$ cat config.mk
export PLATFORM = asap7
export DESIGN_NAME = radix2_div_pipe_ctl_flat
export DESIGN_NICKNAME = d
export VERILOG_FILES = /design/src/rtl/radix2_div_pipe_ctl_pkg.sv /design/src/rtl/radix2_div_pipe_ctl_if.sv /design/src/rtl/radix2_div_pipe_ctl_step.sv /design/src/rtl/radix2_div_pipe_ctl.sv /design/src/flat_wrapper.sv
export SDC_FILE = /design/constraint.sdc
export NUM_CORES = 1
export LEC_CHECK = 0
export ABC_AREA = 1
export ABC_CLOCK_PERIOD_IN_PS = 1460
export BUFFER_PORTS_ARGS = -buffer_cell BUFx2_ASAP7_75t_R
export CORE_MARGIN = 1
export CORE_UTILIZATION = 56
export CORNER = WC
export DETAILED_ROUTE_END_ITERATION = 10
export GPL_ROUTABILITY_DRIVEN = 1
export PLACE_DENSITY_LB_ADDON = 0.15
export SLEW_MARGIN = 20
export SYNTH_ARGS = -nofsm -noshare
export SYNTH_HDL_FRONTEND = slang
export SYNTH_SLANG_ARGS = --single-unit
export TNS_END_PERCENT = 1
$ cat constraint.sdc
# times in ps, capacitances in fF
create_clock -name clk -period 1460 [get_ports clk]
set_input_delay 73 -clock clk [delete_from_list [all_inputs] [get_ports clk]]
set_output_delay 73 -clock clk [all_outputs]
set_load 1 [all_outputs]
$ cat src/rtl/radix2_div_pipe_ctl_pkg.sv
// Shared definitions for the radix-2 divide unit:
// FSM encoding and result field layout.
package radix2_div_pkg;

  typedef enum logic [1:0] {
    IDLE = 2'd0,
    CALC = 2'd1,
    DONE = 2'd2
  } state_t;

  localparam int QUO_LSB = 0;

  // Remainder sits directly above the quotient.
  function automatic int rem_lsb(input int width);
    return width;
  endfunction

endpackage

$ cat src/rtl/radix2_div_pipe_ctl_if.sv
// Request/response bundle of the divide unit.
// master = requester, slave = divider.
interface radix2_div_pipe_ctl_if #(
  parameter int WIDTH = 8
);

  logic               opn_valid;
  logic               opn_ready;
  logic               sign;
  logic [WIDTH-1:0]   dividend;
  logic [WIDTH-1:0]   divisor;
  logic               res_valid;
  logic               res_ready;
  logic [2*WIDTH-1:0] result;
  logic               div_by_zero;

  modport master (
    output opn_valid,
    output sign,
    output dividend,
    output divisor,
    output res_ready,
    input  opn_ready,
    input  res_valid,
    input  result,
    input  div_by_zero
  );

  modport slave (
    input  opn_valid,
    input  sign,
    input  dividend,
    input  divisor,
    input  res_ready,
    output opn_ready,
    output res_valid,
    output result,
    output div_by_zero
  );

endinterface

$ cat src/rtl/radix2_div_pipe_ctl_step.sv
// One restoring-division iteration: shift the
// {rem,quo} pair left, trial-subtract, restore on borrow.
module radix2_div_step
  import radix2_div_pkg::*;
#(
  parameter int WIDTH = 8
) (
  input  logic [WIDTH-1:0] rem,
  input  logic [WIDTH-1:0] quo,
  input  logic [WIDTH-1:0] divisor,
  output logic [WIDTH-1:0] rem_nx,
  output logic [WIDTH-1:0] quo_nx
);

  logic [WIDTH:0]   sh;
  logic [WIDTH+1:0] diff;
  logic             borrow;

  assign sh     = {rem, quo[WIDTH-1]};
  assign diff   = {1'b0, sh} - {2'b00, divisor};
  assign borrow = diff[WIDTH+1];

  // rem < divisor on entry, so the kept value fits WIDTH bits.
  assign rem_nx = borrow ? sh[WIDTH-1:0]
                         : diff[WIDTH-1:0];
  assign quo_nx = {quo[WIDTH-2:0], ~borrow};

endmodule

$ cat src/rtl/radix2_div_pipe_ctl.sv
// Shared multi-cycle divider: one quotient bit per
// clock, signed or unsigned, result held until taken.
module radix2_div_pipe_ctl
  import radix2_div_pkg::*;
#(
  parameter int WIDTH = 8
) (
  input logic clk,
  input logic rst,
  radix2_div_pipe_ctl_if.slave bus
);

  localparam int CNT_W   = $clog2(WIDTH + 1);
  localparam int REM_LSB = rem_lsb(WIDTH);

  state_t state;
  state_t state_nx;

  logic [WIDTH-1:0]   rem_q;
  logic [WIDTH-1:0]   quo_q;
  logic [WIDTH-1:0]   dvs_q;
  logic               neg_q;
  logic               neg_r;
  logic [CNT_W-1:0]   cnt;
  logic               res_valid;
  logic [2*WIDTH-1:0] res_q;
  logic               dz_q;

  logic [WIDTH-1:0] rem_nx;
  logic [WIDTH-1:0] quo_nx;
  logic [WIDTH-1:0] q_fix;
  logic [WIDTH-1:0] r_fix;
  logic [WIDTH-1:0] dvd_abs;
  logic [WIDTH-1:0] dvs_abs;
  logic             dvd_neg;
  logic             dvs_neg;
  logic             accept;
  logic             last;
  logic             hs;
  logic             dz_in;

  assign dvd_neg = bus.sign & bus.dividend[WIDTH-1];
  assign dvs_neg = bus.sign & bus.divisor[WIDTH-1];

  // -MIN wraps to MIN, which read unsigned is 2^(WIDTH-1).
  assign dvd_abs = dvd_neg ? -bus.dividend
                           : bus.dividend;
  assign dvs_abs = dvs_neg ? -bus.divisor
                           : bus.divisor;

  assign dz_in  = (bus.divisor == '0);
  assign accept = (state == IDLE) & bus.opn_valid;
  assign last   = (cnt == CNT_W'(WIDTH - 1));
  assign hs     = (state == DONE) & bus.res_ready;

  assign q_fix = neg_q ? -quo_nx : quo_nx;
  assign r_fix = neg_r ? -rem_nx : rem_nx;

  radix2_div_step #(
    .WIDTH(WIDTH)
  ) u_step (
    .rem    (rem_q),
    .quo    (quo_q),
    .divisor(dvs_q),
    .rem_nx (rem_nx),
    .quo_nx (quo_nx)
  );

  always_ff @(posedge clk or posedge rst) begin
    if (rst) begin
      state <= IDLE;
    end else begin
      state <= state_nx;
    end
  end

  always_comb begin
    state_nx = state;
    unique case (state)
      IDLE: begin
        if (bus.opn_valid) begin
          state_nx = dz_in ? DONE : CALC;
        end
      end
      CALC: begin
        if (last) begin
          state_nx = DONE;
        end
      end
      DONE: begin
        if (bus.res_ready) begin
          state_nx = IDLE;
        end
      end
      default: state_nx = IDLE;
    endcase
  end

  always_ff @(posedge clk or posedge rst) begin
    if (rst) begin
      rem_q     <= '0;
      quo_q     <= '0;
      dvs_q     <= '0;
      neg_q     <= 1'b0;
      neg_r     <= 1'b0;
      cnt       <= '0;
      res_valid <= 1'b0;
      res_q     <= '0;
      dz_q      <= 1'b0;
    end else begin
      if (accept) begin
        rem_q <= '0;
        quo_q <= dvd_abs;
        dvs_q <= dvs_abs;
        neg_q <= dvd_neg ^ dvs_neg;
        neg_r <= dvd_neg;
        cnt   <= '0;
        if (dz_in) begin
          res_q[REM_LSB +: WIDTH] <= bus.dividend;
          res_q[QUO_LSB +: WIDTH] <= '1;
          dz_q      <= 1'b1;
          res_valid <= 1'b1;
        end
      end else if (state == CALC) begin
        rem_q <= rem_nx;
        quo_q <= quo_nx;
        cnt   <= cnt + CNT_W'(1);
        if (last) begin
          res_q[REM_LSB +: WIDTH] <= r_fix;
          res_q[QUO_LSB +: WIDTH] <= q_fix;
          dz_q      <= 1'b0;
          res_valid <= 1'b1;
        end
      end else if (hs) begin
        res_valid <= 1'b0;
      end
    end
  end

  assign bus.opn_ready   = (state == IDLE);
  assign bus.res_valid   = res_valid;
  assign bus.result      = res_q;
  assign bus.div_by_zero = dz_q;

endmodule
$ cat src/flat_wrapper.sv
// flat-port wrapper written by rule: the top's interface ports become plain ports
module radix2_div_pipe_ctl_flat import radix2_div_pkg::*;
#(
  parameter int WIDTH = 8
)
  (clk, rst, bus_opn_valid, bus_sign, bus_dividend, bus_divisor, bus_res_ready, bus_opn_ready, bus_res_valid, bus_result, bus_div_by_zero);
  radix2_div_pipe_ctl_if #(.WIDTH(WIDTH)) bus_i ();
  input logic clk;
  input logic rst;
  input wire logic [$bits(bus_i.opn_valid)-1:0] bus_opn_valid;
  input wire logic [$bits(bus_i.sign)-1:0] bus_sign;
  input wire logic [$bits(bus_i.dividend)-1:0] bus_dividend;
  input wire logic [$bits(bus_i.divisor)-1:0] bus_divisor;
  input wire logic [$bits(bus_i.res_ready)-1:0] bus_res_ready;
  output wire logic [$bits(bus_i.opn_ready)-1:0] bus_opn_ready;
  output wire logic [$bits(bus_i.res_valid)-1:0] bus_res_valid;
  output wire logic [$bits(bus_i.result)-1:0] bus_result;
  output wire logic [$bits(bus_i.div_by_zero)-1:0] bus_div_by_zero;
  assign bus_i.opn_valid = bus_opn_valid;
  assign bus_i.sign = bus_sign;
  assign bus_i.dividend = bus_dividend;
  assign bus_i.divisor = bus_divisor;
  assign bus_i.res_ready = bus_res_ready;
  assign bus_opn_ready = bus_i.opn_ready;
  assign bus_res_valid = bus_i.res_valid;
  assign bus_result = bus_i.result;
  assign bus_div_by_zero = bus_i.div_by_zero;
  radix2_div_pipe_ctl #(.WIDTH(WIDTH)) u_core (.clk(clk), .rst(rst), .bus(bus_i));
endmodule
* Word-level counts from Yosys, hierarchy flattened *
Cells that the tools add are included.

operators by class
  reductions and logical operators = 8
  mux-type cells = 28
  bitwise gates (word level) = 6
  add/subtract/negate cells = 6
  equal/unequal tests = 8

operators by type and width
  cell                                                                   count
  8-bit two-way mux                                                      9
  16-bit two-way mux                                                     4
  8-bit negator                                                          4
  9-bit by 8-bit subtractor with 10-bit output                           1
  3-bit AND reduction                                                    3
  8-bit logical NOT                                                      1
  1-bit two-way mux                                                      8
  2-bit two-way mux                                                      4
  4-bit two-way mux                                                      2
  2-bit != test, second input constant                                   3
  2-bit case mux with 3 select lines                                     1
  4-bit by 1-bit adder with 4-bit output, second input constant          1
  1-bit bitwise AND                                                      4
  4-bit by 3-bit equality test with 1-bit output, second input constant  1
  2-bit nonzero test                                                     2
  3-bit by 1-bit != test with 1-bit output, second input constant        1
  3-bit nonzero test                                                     1
  2-bit by 1-bit equality test with 1-bit output, second input constant  1
  2-bit equality test, second input constant                             1
  2-bit logical NOT                                                      1
  2-bit by 1-bit != test with 1-bit output, second input constant        1
  1-bit inverter                                                         1
  1-bit XOR                                                              1

storage, ports and cells
  output and inout bits = 19
  register bits after elaboration = 50
  logic and storage cells = 66
  input port bits = 21

* Depth between registers and ports, before layout *
Gate-level depths: netlist of the first run.

  word-level depth = 7
  mapped depth = 15
  mapped depth without buffers = 15

* Modules after synthesis *
Synthesis of the first run repeated with hierarchy kept, for this count alone.

second synthesis, totals
  cell total of the unflattened synthesis = 500
  area total of the unflattened synthesis = 61.367 um^2

modules (own cells, without submodules)
  module               cells each  times used  area each (um^2)
  radix2_div_pipe_ctl  388         1           49.587
  radix2_div_step      112         1           11.781

* Least setup slack after synthesis of the first run *
OpenSTA, ideal clock, no wires.

  kind = register to register
  from = register u_core.rem_q[0]
  to = register u_core.res_q[13], in the netlist u_core.bus.result[13]
  path buffers = 1
  slack = 912.6 ps
  arrival = 511.9 ps
  clock period less this slack = 547.4 ps
  cell stages (with the launch flop) = 15
  required time = 1424.5 ps
  path through = DFFASRHQNx1 INVx2 NAND2x1 NAND2x1 OAI21x1 OAI21x1 AOI21x1 BUFx6f NAND2x1 NAND2x1 NOR3x1 AOI21x1 AND2x2 OAI21x1 NAND2x2

on the way
  longest elaborated chain between the ends = 7

RTL lines
  what                                          RTL line                        source
  start: declaration                            radix2_div_pipe_ctl.sv:19       logic [WIDTH-1:0] rem_q;
  start signal: assignment                      radix2_div_pipe_ctl.sv:125      rem_q <= rem_nx;
  9-bit by 8-bit subtractor with 10-bit output  radix2_div_pipe_ctl_step.sv:20  assign diff = {1'b0, sh} - {2'b00, divisor};
  8-bit two-way mux *                           radix2_div_pipe_ctl_step.sv:24  assign rem_nx = borrow ? sh[WIDTH-1:0]
  8-bit negator                                 radix2_div_pipe_ctl.sv:57       assign r_fix = neg_r ? -rem_nx : rem_nx;
  8-bit two-way mux *                           radix2_div_pipe_ctl.sv:57
  16-bit two-way mux *                          radix2_div_pipe_ctl.sv:128      if (last) begin
  16-bit two-way mux *                          radix2_div_pipe_ctl.sv:124      end else if (state == CALC) begin
  16-bit two-way mux *                          radix2_div_pipe_ctl.sv:111      if (accept) begin
  end signal: indexed assignment                radix2_div_pipe_ctl.sv:119      res_q[REM_LSB +: WIDTH] <= bus.dividend;
  end signal: indexed assignment                radix2_div_pipe_ctl.sv:129      res_q[REM_LSB +: WIDTH] <= r_fix;
  end signal: indexed assignment                radix2_div_pipe_ctl.sv:130      res_q[QUO_LSB +: WIDTH] <= q_fix;
  end: declaration                              radix2_div_pipe_ctl.sv:26       logic [2*WIDTH-1:0] res_q;

Every way passes the cells marked *; elsewhere a longest branch is shown, timed or not. The select of a mux whose other input is x is not followed.
A chain may end at the register's enable or synchronous reset.

* Worst setup path in the final report of the first run *
  from = register u_core.state[1]
  to = register u_core.res_q[8], in the netlist u_core.bus.result[8]

on the way
  longest elaborated chain between the ends = 4
  elaborated cells on any way between the ends = 8
  classes of those cells = eq/ne (2); mux (1); bitwise (1); reduce/logical (4)

RTL lines
  what                                                                  RTL line                   source
  start: declaration                                                    radix2_div_pipe_ctl.sv:16  state_t state;
  start signal: assignment                                              radix2_div_pipe_ctl.sv:73  state <= state_nx;
  2-bit logical NOT                                                     radix2_div_pipe_ctl.sv:52  assign accept = (state == IDLE) & bus.opn_valid;
  1-bit bitwise AND                                                     radix2_div_pipe_ctl.sv:52
  2-bit != test (no source line) or 2-bit nonzero test (tied branches)  -
  3-bit AND reduction (no source line)                                  -

Several ways; a longest one is shown, not always the timed one.

==> results.json, run 1 <==
{
  "clock_skews_ps": 13.1,
  "run_status": "complete, no violations",
  "required_time_of_the_critical_path_ps": 1519,
  "setup_crit_start_kind": "flip-flop",
  "worst_path_cell_with_the_longest_stage_delay": "DFFASRHQNx1",
  "clk_pin_slew_worst_paths_ps": 71,
  "route.final.wire_length_um": 1060,
  "cpMostUsedCell": "INVx1",
  "ys_warn_count": 1,
  "cts_buffers": 5,
  "wl_per_cell_um": 1.79,
  "clock_tree.buffer_depth": 2,
  "rsz0062_at_grt": "no",
  "cp_top_family": "buffers and inverters",
  "area.sequential_um2": 19.0,
  "first_pass_grt_wire_length_um": 1730,
  "synth.ff_latch_count": 50,
  "htree_num_levels": 2,
  "first_global_vias": 3611,
  "nFillCells": 558,
  "arrival_ps": 792,
  "critical-path-max-stage-delay_ps": 134,
  "finalHoldViolCount": 0,
  "initial_utilization": 0.579,
  "netlist_area_before_placement_um2": 55.9,
  "via_count": 3895,
  "timing.setup.critical_path_class": "reg2reg",
  "drive_above_1_share": 0.250,
  "finish.net_count": 537,
  "areaGrowthSynthToFinish_pct": 11.1,
  "period_share": 0.502,
  "viasPerCell": 6.62,
  "synth_cell_type_count": 39,
  "maxCapViolations": 0,
  "hold_path_stages": 2,
  "cts_sinks": 50,
  "worst-slew-pin-transition_ps": 250,
  "tritoncts_clock_tree": "done",
  "total_area_of_multi_input_combinational_cells_um2": 31.1,
  "drv_slew": 0,
  "gpl.final_weighted_congestion": 0.568,
  "fin_util": 0.643,
  "setup-tns-final_ps": 0,
  "placed_cell_area_um2": 61.0,
  "period_needed_ps": 733,
  "hold_path_startpoint": "bus_divisor[0]",
  "core-area_um2": 96.6,
  "pin_count_of_the_biggest_net_entering_global_routing": 34,
  "grt.overflow.total": 0,
  "path_depth": 10,
  "cts_setup_buffers": 0,
  "critical_path.n_buffers_inverters": 4,
  "hold_path_end": "u_core.dvs_q[0]",
  "synth.avg_cell_area_um2": 0.127,
  "design_area_um2": 62.1,
  "timing.critical_path.cells": "INVx1, NOR2x1, INVx1, NOR2x1, INVx1, NAND2x2, INVx2, AO21x1, AO21x1, OAI21x1",
  "die-height_um": 12.0,
  "reg2reg_depth": 10,
  "synth.yosys.seq_area_share": 0.339,
  "die_x_um": 12.0,
  "hp-class": "in2reg",
  "clk_latency_ps": 89,
  "crit-reg2reg-launch": "u_core.state[1]",
  "critical_path_sink_type": "flip-flop",
  "ys.flop_type": "DFFASRHQNx1",
  "floorplan.die_area_um2": 144,
  "timing.rr.end": "u_core.bus.result[8]",
  "insertedDiodeCount": 0,
  "rows": 36,
  "detail-route-antenna-nets": 0,
  "pin_count": 40,
  "synthCells": 440,
  "number_of_port_buffers": 39,
  "grt_usage": 0.0901,
  "first_pass_iters": 4,
  "cts_root_buffer": "BUFx2",
  "count_of_unresolved_drc_violations_after_routing": 0,
  "ff2ff_setup_slack_ps": 727,
  "post-dp-hpwl_um": 837,
  "timing.critical_path.fanout_max": 15,
  "postSynth.asyncResetShare": 1.00,
  "post_cts_hold_buffer_count": 1,
  "max_slew_headroom": 0.218,
  "post_cts_repair_resize_count": 0,
  "final-setup-viol-count": 0,
  "starting_drt_drc_count": 51,
  "timing.fmax_mhz": 1360
}
[sequential cells by signal, summed over array words and instances, names as in the netlist]
signal,flops
u_core.neg_q,1
u_core.quo_q,8
u_core.cnt,4
u_core.dvs_q,8
u_core.bus.div_by_zero,1
u_core.bus.result,16
u_core.rem_q,8
u_core.bus.res_valid,1
u_core.state,2
u_core.neg_r,1
[how the worst max path moves through the flow]
stage | from | end | slack (ps)
after global placement | u_core.state[1] | u_core.bus.result[8] | 765
final | u_core.state[1] | u_core.bus.result[8] | 727
after global routing | u_core.state[1] | u_core.bus.result[8] | 712
after detailed placement | u_core.state[1] | u_core.bus.result[8] | 747
after CTS | u_core.state[1] | u_core.bus.result[8] | 741
after floorplan | u_core.rem_q[0] | u_core.bus.result[13] | 913
[area by class of cell]
type                       count  share of cell area
multi-input combinational    285               0.500
sequential                    50               0.305
inverter                      78              0.0577
timing repair buffer          45              0.0547
tie                           50              0.0352
tap                           72              0.0338
clock buffer                   7              0.0115
clock inverter                 1             0.00164
[per-stage QoR]
step | cells | worst slack, ps | hold WS [ps]
2_1_floorplan | 489 | 913 | 78.7
3_3_place_gp | 577 | 765 | 82.1
3_5_place_dp | 577 | 747 | 82.8
4_1_cts | 586 | 741 | 6.29
5_1_grt | 588 | 712 | 3.99
6_report | 588 | 727 | 8.38
[synth_stat cells (all sizes together), types with 11 or more instances]
library cell | number | area share
DFFASRHQN | 50 | 0.34
AO21 | 34 | 0.053
OAI21 | 27 | 0.056
INV | 78 | 0.064
NOR2 | 42 | 0.071
OA21 | 14 | 0.026
NAND2 | 55 | 0.095
BUF | 26 | 0.040
AND2 | 14 | 0.023
AO32 | 13 | 0.027
AOI21 | 18 | 0.038
AND3 | 11 | 0.017
XOR2 | 13 | 0.038
[cells by family (layout without fill, tap and decap cells)]
group	count (synthesis)	in the layout	share of synthesized area
buf+inv	104	131	0.104
other cells	1	50	0.000782
compound gates	123	123	0.244
flops	50	50	0.339
xor+xnor	23	23	0.0676
simple gates	137	137	0.238
fa+ha+maj	2	2	0.00600
[cell usage in the layout (no fill, tap or decap), types with 2 or more instances in the layout]
cell type / netlist / routed
TIEHIx1: 1 / 50
NAND2x1: 46 / 46
NOR2x2: 5 / 5
AOI22x1: 6 / 6
OR4x1: 2 / 2
BUFx8: 0 / 2
AOI21x1: 18 / 18
AND3x1: 11 / 11
AND2x2: 13 / 13
BUFx2: 19 / 48
OA211x2: 3 / 3
OAI22x1: 5 / 5
NOR2x1: 37 / 37
INVx3: 2 / 2
INVx2: 7 / 8
DFFASRHQNx1: 50 / 50
AO32x1: 13 / 13
XOR2x2: 10 / 10
AO21x1: 34 / 34
NAND2x2: 9 / 9
XOR2x1: 3 / 3
OR2x2: 2 / 2
XNOR2x2: 7 / 7
OAI21x1: 27 / 27
XNOR2x1: 3 / 3
INVx1: 69 / 68
NAND3x1: 2 / 2
OR3x1: 7 / 7
OA21x2: 14 / 14
[layer usage]
metal / GRT usage / routed length, um / vias to the layer above
M1: - / - / 1495
M2: 0.212 / 399 / 2150
M3: 0.186 / 530 / 215
M4: 0.0174 / 95 / 35
M5: 0.0227 / 29 / 0
M6: 0 / 0 / 0
M7: 0 / 0 / -
Power of run 1 is not shown: default switching activity piles up to over one toggle a cycle in this logic, so the estimate is an artifact.
==> inputs of run 2 (changes only) <==
--- a/config.mk
+++ b/config.mk
@@ -6,10 +6,10 @@
 export NUM_CORES = 1
 export LEC_CHECK = 0
 export ABC_AREA = 1
-export ABC_CLOCK_PERIOD_IN_PS = 1460
+export ABC_CLOCK_PERIOD_IN_PS = 670
 export BUFFER_PORTS_ARGS = -buffer_cell BUFx2_ASAP7_75t_R
 export CORE_MARGIN = 1
-export CORE_UTILIZATION = 56
+export CORE_UTILIZATION = 55
 export CORNER = WC
 export DETAILED_ROUTE_END_ITERATION = 10
 export GPL_ROUTABILITY_DRIVEN = 1
==> constraint.sdc (replaced) <==
# times in ps, capacitances in fF
create_clock -name clk -period 670 [get_ports clk]
set_input_delay 33.5 -clock clk [delete_from_list [all_inputs] [get_ports clk]]
set_output_delay 33.5 -clock clk [all_outputs]
set_load 1 [all_outputs]
==> results.json, run 2 (synthesized netlist as in run 1, its figures left out) <==
{
  "drv_slew": 0,
  "hold_path_end": "u_core.quo_q[7]",
  "period_share": 0.921,
  "viasPerCell": 6.51,
  "critical_path_sink_type": "flip-flop",
  "pre_cts_slack_ps": 60.9,
  "gpl.final_weighted_congestion": 0.547,
  "pin_count_of_the_biggest_net_entering_global_routing": 37,
  "finish.net_count": 568,
  "m3RoutedLength_um": 562,
  "rsz0062_at_grt": "no",
  "timing.critical_path.fanout_max": 11,
  "final.setup.worst_slack_ps": 53.1,
  "core-area_um2": 100,
  "wl_per_cell_um": 1.76,
  "tritoncts_clock_tree": "done",
  "m4WireLength_um": 93,
  "timing.setup.critical_path_class": "reg2reg",
  "floorplan.die_area_um2": 146,
  "maxCapViolations": 0,
  "timing.rr.end": "u_core.bus.result[15]",
  "first_pass_iters": 3,
  "hp-class": "in2reg",
  "route.final.wire_length_um": 1090,
  "crit-reg2reg-launch": "u_core.rem_q[0]",
  "insertedDiodeCount": 0,
  "worst-slew-pin-transition_ps": 231,
  "run_status": "complete, no violations",
  "starting_drt_drc_count": 66,
  "cts_sinks": 50,
  "clk_pin_slew_worst_paths_ps": 78,
  "reg2reg_depth": 13,
  "ff2ff_setup_slack_ps": 53,
  "htree_num_levels": 2,
  "areaGrowthSynthToFinish_pct": 15.1,
  "rows": 37,
  "first_pass_grt_wire_length_um": 1770,
  "final-setup-viol-count": 0,
  "die-height_um": 12.1,
  "m2Wirelength_um": 406,
  "clock_tree.buffer_depth": 2,
  "clk_latency_ps": 96,
  "pin_count": 40,
  "period_needed_ps": 617,
  "largest_reg_flops": 16,
  "count_of_unresolved_drc_violations_after_routing": 0,
  "finalHoldViolCount": 0,
  "mostFrequentLayoutCell": "BUFx2",
  "hold_path_stages": 4,
  "grt_usage": 0.0931,
  "cts_buffers": 5,
  "cts_root_buffer": "BUFx2",
  "setup_crit_start_kind": "flip-flop",
  "number_of_port_buffers": 39,
  "top_signal_layer_used": "M5",
  "grt.overflow.total": 0,
  "arrival_ps": 687,
  "required_time_of_the_critical_path_ps": 741,
  "first_global_vias": 3759,
  "clock_skews_ps": 14.7,
  "nFillCells": 562,
  "whs_ps": 3.97,
  "fin_util": 0.641,
  "initial_utilization": 0.557,
  "max_slew_headroom": 0.278,
  "via_count": 4045,
  "die_x_um": 12.1,
  "timing.fmax_mhz": 1620,
  "final_cell_mix": "79 x BUFx2, 68 x INVx1, 50 x DFFASRHQNx1, 50 x TIEHIx1, 46 x NAND2x1",
  "detail-route-antenna-nets": 0,
  "post-dp-hpwl_um": 851,
  "drive_above_1_share": 0.293,
  "hold_path_startpoint": "bus_sign",
  "cts_setup_buffers": 0,
  "setup-tns-final_ps": 0
}
==> run 2: cell count changes in the layout (fill, tap and decap cells not counted), sizes merged <==
cell | previous run | this run
BUF | 52 | 81
INV | 79 | 81
==> run 2: stage by stage <==
stage | area (um2) | std cells
2_1_floorplan | 58.0 | 489
3_3_place_gp | 61.7 | 587
3_5_place_dp | 61.7 | 587
4_1_cts | 63.9 | 615
5_1_grt | 64.3 | 621
6_report | 64.3 | 621
==> run 2: worst max-delay path by stage <==
stage	startpoint	to	slack, ps	depth (start not counted)
after global placement	u_core.rem_q[4]	u_core.bus.result[13]	68	12
after global routing	u_core.rem_q[0]	u_core.bus.result[15]	22	13
final	u_core.rem_q[0]	u_core.bus.result[15]	53	13
after floorplan	u_core.rem_q[0]	u_core.bus.result[13]	123	14
after detailed placement	u_core.rem_q[2]	u_core.bus.result[15]	61	14
after CTS	u_core.rem_q[0]	u_core.bus.result[15]	52	13
==> run 2: final cells by class <==
class	count	area [um2]	share of cell area
tie	50	2.19	0.0340
multi-input combinational	285	31.1	0.483
tap	74	2.16	0.0335
timing repair buffer	76	5.66	0.0879
sequential	50	19.0	0.295
clock buffer	5	0.365	0.00567
inverter	78	3.59	0.0558
clock inverter	3	0.350	0.00544
==> run 2: what timing repair did <==
| action | 4_1_cts | 5_1_grt |
|---|---|---|
| endpoints found under the setup margin | 0 | 0 |
| hold buffers | 20 | 6 |
| hold endpoints to repair | 50 | 6 |
| gates resized for setup | 0 | 0 |
==> run 2: critical path: stages, from the launching register on <==
cell	delay (ps)
DFFASRHQNx1	149
INVx2	45
AOI22x1	23
AOI21x1	32
AOI21x1	26
OAI21x1	90
NAND2x1	43
NAND2x2	43
NOR2x2	32
INVx1	26
NOR2x2	23
AOI21x1	21
OAI21x1	18
OAI21x1	21
==> run 2: layer usage <==
metal  up-vias  GRT usage
M7           -          0
M6           0          0
M5           0     0.0235
M4          30     0.0197
M3         205      0.194
M2        2250      0.216
M1        1560          -
Power of run 2 is left out for the same reason.
==> inputs of run 3 (changes only) <==
--- a/config.mk
+++ b/config.mk
@@ -5,11 +5,10 @@
 export SDC_FILE = /design/constraint.sdc
 export NUM_CORES = 1
 export LEC_CHECK = 0
-export ABC_AREA = 1
 export ABC_CLOCK_PERIOD_IN_PS = 670
 export BUFFER_PORTS_ARGS = -buffer_cell BUFx2_ASAP7_75t_R
 export CORE_MARGIN = 1
-export CORE_UTILIZATION = 55
+export CORE_UTILIZATION = 54
 export CORNER = WC
 export DETAILED_ROUTE_END_ITERATION = 10
 export GPL_ROUTABILITY_DRIVEN = 1
==> results.json, run 3 <==
{
  "reg2reg_depth": 9,
  "timing.fmax_mhz": 1520,
  "yosys.cell_count.top_type": "DFFASRHQNx1",
  "mostFrequentLayoutCell": "BUFx2",
  "pin_count_of_the_biggest_net_entering_global_routing": 30,
  "floorplan.die_area_um2": 138,
  "period_needed_ps": 657,
  "hp-class": "in2reg",
  "number_of_port_buffers": 39,
  "period_share": 0.981,
  "largest_reg_flops": 16,
  "route.final.wire_length_um": 1050,
  "pin_count": 40,
  "post_cts_repair_resize_count": 0,
  "clock_skews_ps": 13.2,
  "synth.avg_cell_area_um2": 0.136,
  "synth.yosys.seq_area_share": 0.369,
  "viasPerCell": 6.76,
  "post_synth_main_area_contributors": "DFFASRHQNx1 37%, AO21x1 6.3%, XNOR2x2 5.6%, OA21x2 4.2%, OR3x1 4.1%",
  "m3RoutedLength_um": 531,
  "ys.flop_type": "DFFASRHQNx1",
  "hold_path_end": "u_core.quo_q[5]",
  "detail-route-antenna-nets": 0,
  "clock_tree.buffer_depth": 2,
  "worst-slew-pin-transition_ps": 196,
  "synth_top_area_share": 0.369,
  "run_status": "complete, no violations",
  "die-height_um": 11.8,
  "post_synth_most_frequent_cells": "50 x DFFASRHQNx1, 46 x INVx1, 37 x AO21x1",
  "ff2ff_setup_slack_ps": 13,
  "hold_path_startpoint": "bus_dividend[5]",
  "finish.net_count": 517,
  "first_pass_iters": 4,
  "drive_above_1_share": 0.387,
  "drv_slew": 0,
  "synth.ff_latch_count": 50,
  "pre_cts_slack_ps": 28.9,
  "finalHoldViolCount": 0,
  "m2Wirelength_um": 390,
  "critical_path_sink_type": "flip-flop",
  "first_pass_grt_wire_length_um": 1710,
  "cts_buffers": 5,
  "post-dp-hpwl_um": 806,
  "cts_sinks": 50,
  "whs_ps": 4.54,
  "crit-reg2reg-launch": "u_core.rem_q[4]",
  "tritoncts_clock_tree": "done",
  "clk_latency_ps": 92,
  "hold_path_stages": 4,
  "rows": 35,
  "initial_utilization": 0.560,
  "final.setup.worst_slack_ps": 12.9,
  "htree_num_levels": 2,
  "cell_accounting_for_the_most_synthesized_area": "DFFASRHQNx1",
  "die_x_um": 11.8,
  "m4WireLength_um": 103,
  "cts_root_buffer": "BUFx2",
  "clk_pin_slew_worst_paths_ps": 81,
  "timing.rr.end": "u_core.bus.result[15]",
  "rsz0062_at_grt": "no",
  "maxCapViolations": 0,
  "powerDensity_nw_per_um2": 9460,
  "timing.critical_path.fanout_max": 8,
  "max_slew_headroom": 0.387,
  "timing.setup.critical_path_class": "reg2reg",
  "postSynth.asyncResetShare": 1.00,
  "setup-tns-final_ps": 0,
  "final_cell_mix": "82 x BUFx2, 50 x DFFASRHQNx1, 50 x TIEHIx1",
  "required_time_of_the_critical_path_ps": 759,
  "grt.overflow.total": 0,
  "first_global_vias": 3575,
  "nFillCells": 493,
  "gpl.final_weighted_congestion": 0.577,
  "setup_crit_start_kind": "flip-flop",
  "netlist_area_before_placement_um2": 51.4,
  "insertedDiodeCount": 0,
  "areaGrowthSynthToFinish_pct": 18.0,
  "grt_usage": 0.0950,
  "count_of_unresolved_drc_violations_after_routing": 0,
  "arrival_ps": 746,
  "total_leakage_power_nw": 557,
  "vdd_ir_drop_max_v": 0.00259,
  "synthCells": 377,
  "core-area_um2": 91.9,
  "wl_per_cell_um": 1.85,
  "final-setup-viol-count": 0,
  "ys_warn_count": 1,
  "starting_drt_drc_count": 97,
  "via_count": 3826,
  "synth_cell_type_count": 37
}
-- run 3: changes by cell type after synthesis, moves of 8 or more --
cell / delta
NAND2x1: -24
NOR2x1: -30
AOI21x1: -13
XNOR2x2: +11
OR3x1: +17
NAND2x2: -9
OA211x2: +10
INVx1: -23
OAI21x1: -12
OR2x2: +8
AO32x1: -9
-- run 3: what timing repair did --
item,CTS,global route
hold buffers,23,1
setup buffers,0,2
hold endpoints to repair,37,1
endpoints found under the setup margin,0,1
-- run 3: critical path: stages, from the launching register on --
cell and delay, ps:
DFFASRHQNx1 126, XNOR2x1 53, AND4x1 53, OA31x2 52, OR3x1 68, AND4x2 72
XNOR2x2 66, AND2x2 37, OR5x1 70, OA211x2 58
-- run 3: power breakdown --
group          leakage (nW)  switching, W  internal [W]
Sequential              123     0.0000305      0.000120
Combinational           424      0.000185      0.000204
Clock                  10.0     0.0000251    0.00000864
Total                   557      0.000241      0.000332
-- run 3: cell type report --
cell class	count	area, um2	share of cell area
multi-input combinational	263	29.0	0.478
clock buffer	5	0.365	0.00601
sequential	50	19.0	0.312
timing repair buffer	79	5.79	0.0954
tap	70	2.04	0.0336
clock inverter	3	0.306	0.00505
tie	50	2.19	0.0360
inverter	46	2.03	0.0334
-- run 3: routing by layer --
layer	GRT usage	part of all wire
M2	0.222	0.37
M3	0.200	0.51
M7	0	0
M4	0.0208	0.098
M5	0.0185	0.021
M6	0	0
-- run 3: kinds of logic after synthesis --
group,share of synthesized area
adder cells (fa/ha/maj),0.0116
XOR/XNOR,0.104
other,0.000851
buffers and inverters,0.0661
AO/OA/AOI/OAI,0.255
AND/OR/NAND/NOR,0.194
flip-flops,0.369
-- run 3: worst max-delay path by stage --
stage,start,end,slack [ps],cells past startpoint
2_1_floorplan,u_core.dvs_q[0],u_core.bus.result[15],9,12
3_3_place_gp,u_core.dvs_q[0],u_core.bus.result[15],38,11
3_5_place_dp,u_core.rem_q[4],u_core.bus.result[15],29,9
4_1_cts,u_core.dvs_q[0],u_core.bus.result[15],14,11
5_1_grt,u_core.rem_q[4],u_core.bus.result[15],1,9
6_report,u_core.rem_q[4],u_core.bus.result[15],13,9
-- run 3: metrics by stage --
step                instance area [um2]  utilization  total power (W)  cells
floorplan                          53.5            -         0.000485    426
global placement                   58.1        0.632         0.000532    532
detailed placement                 58.1        0.632         0.000536    532
CTS                                60.4        0.658         0.000571    563
global route                       60.7        0.660         0.000597    566
finish                             60.7        0.660         0.000574    566
Power figures use the tool's default switching activity.
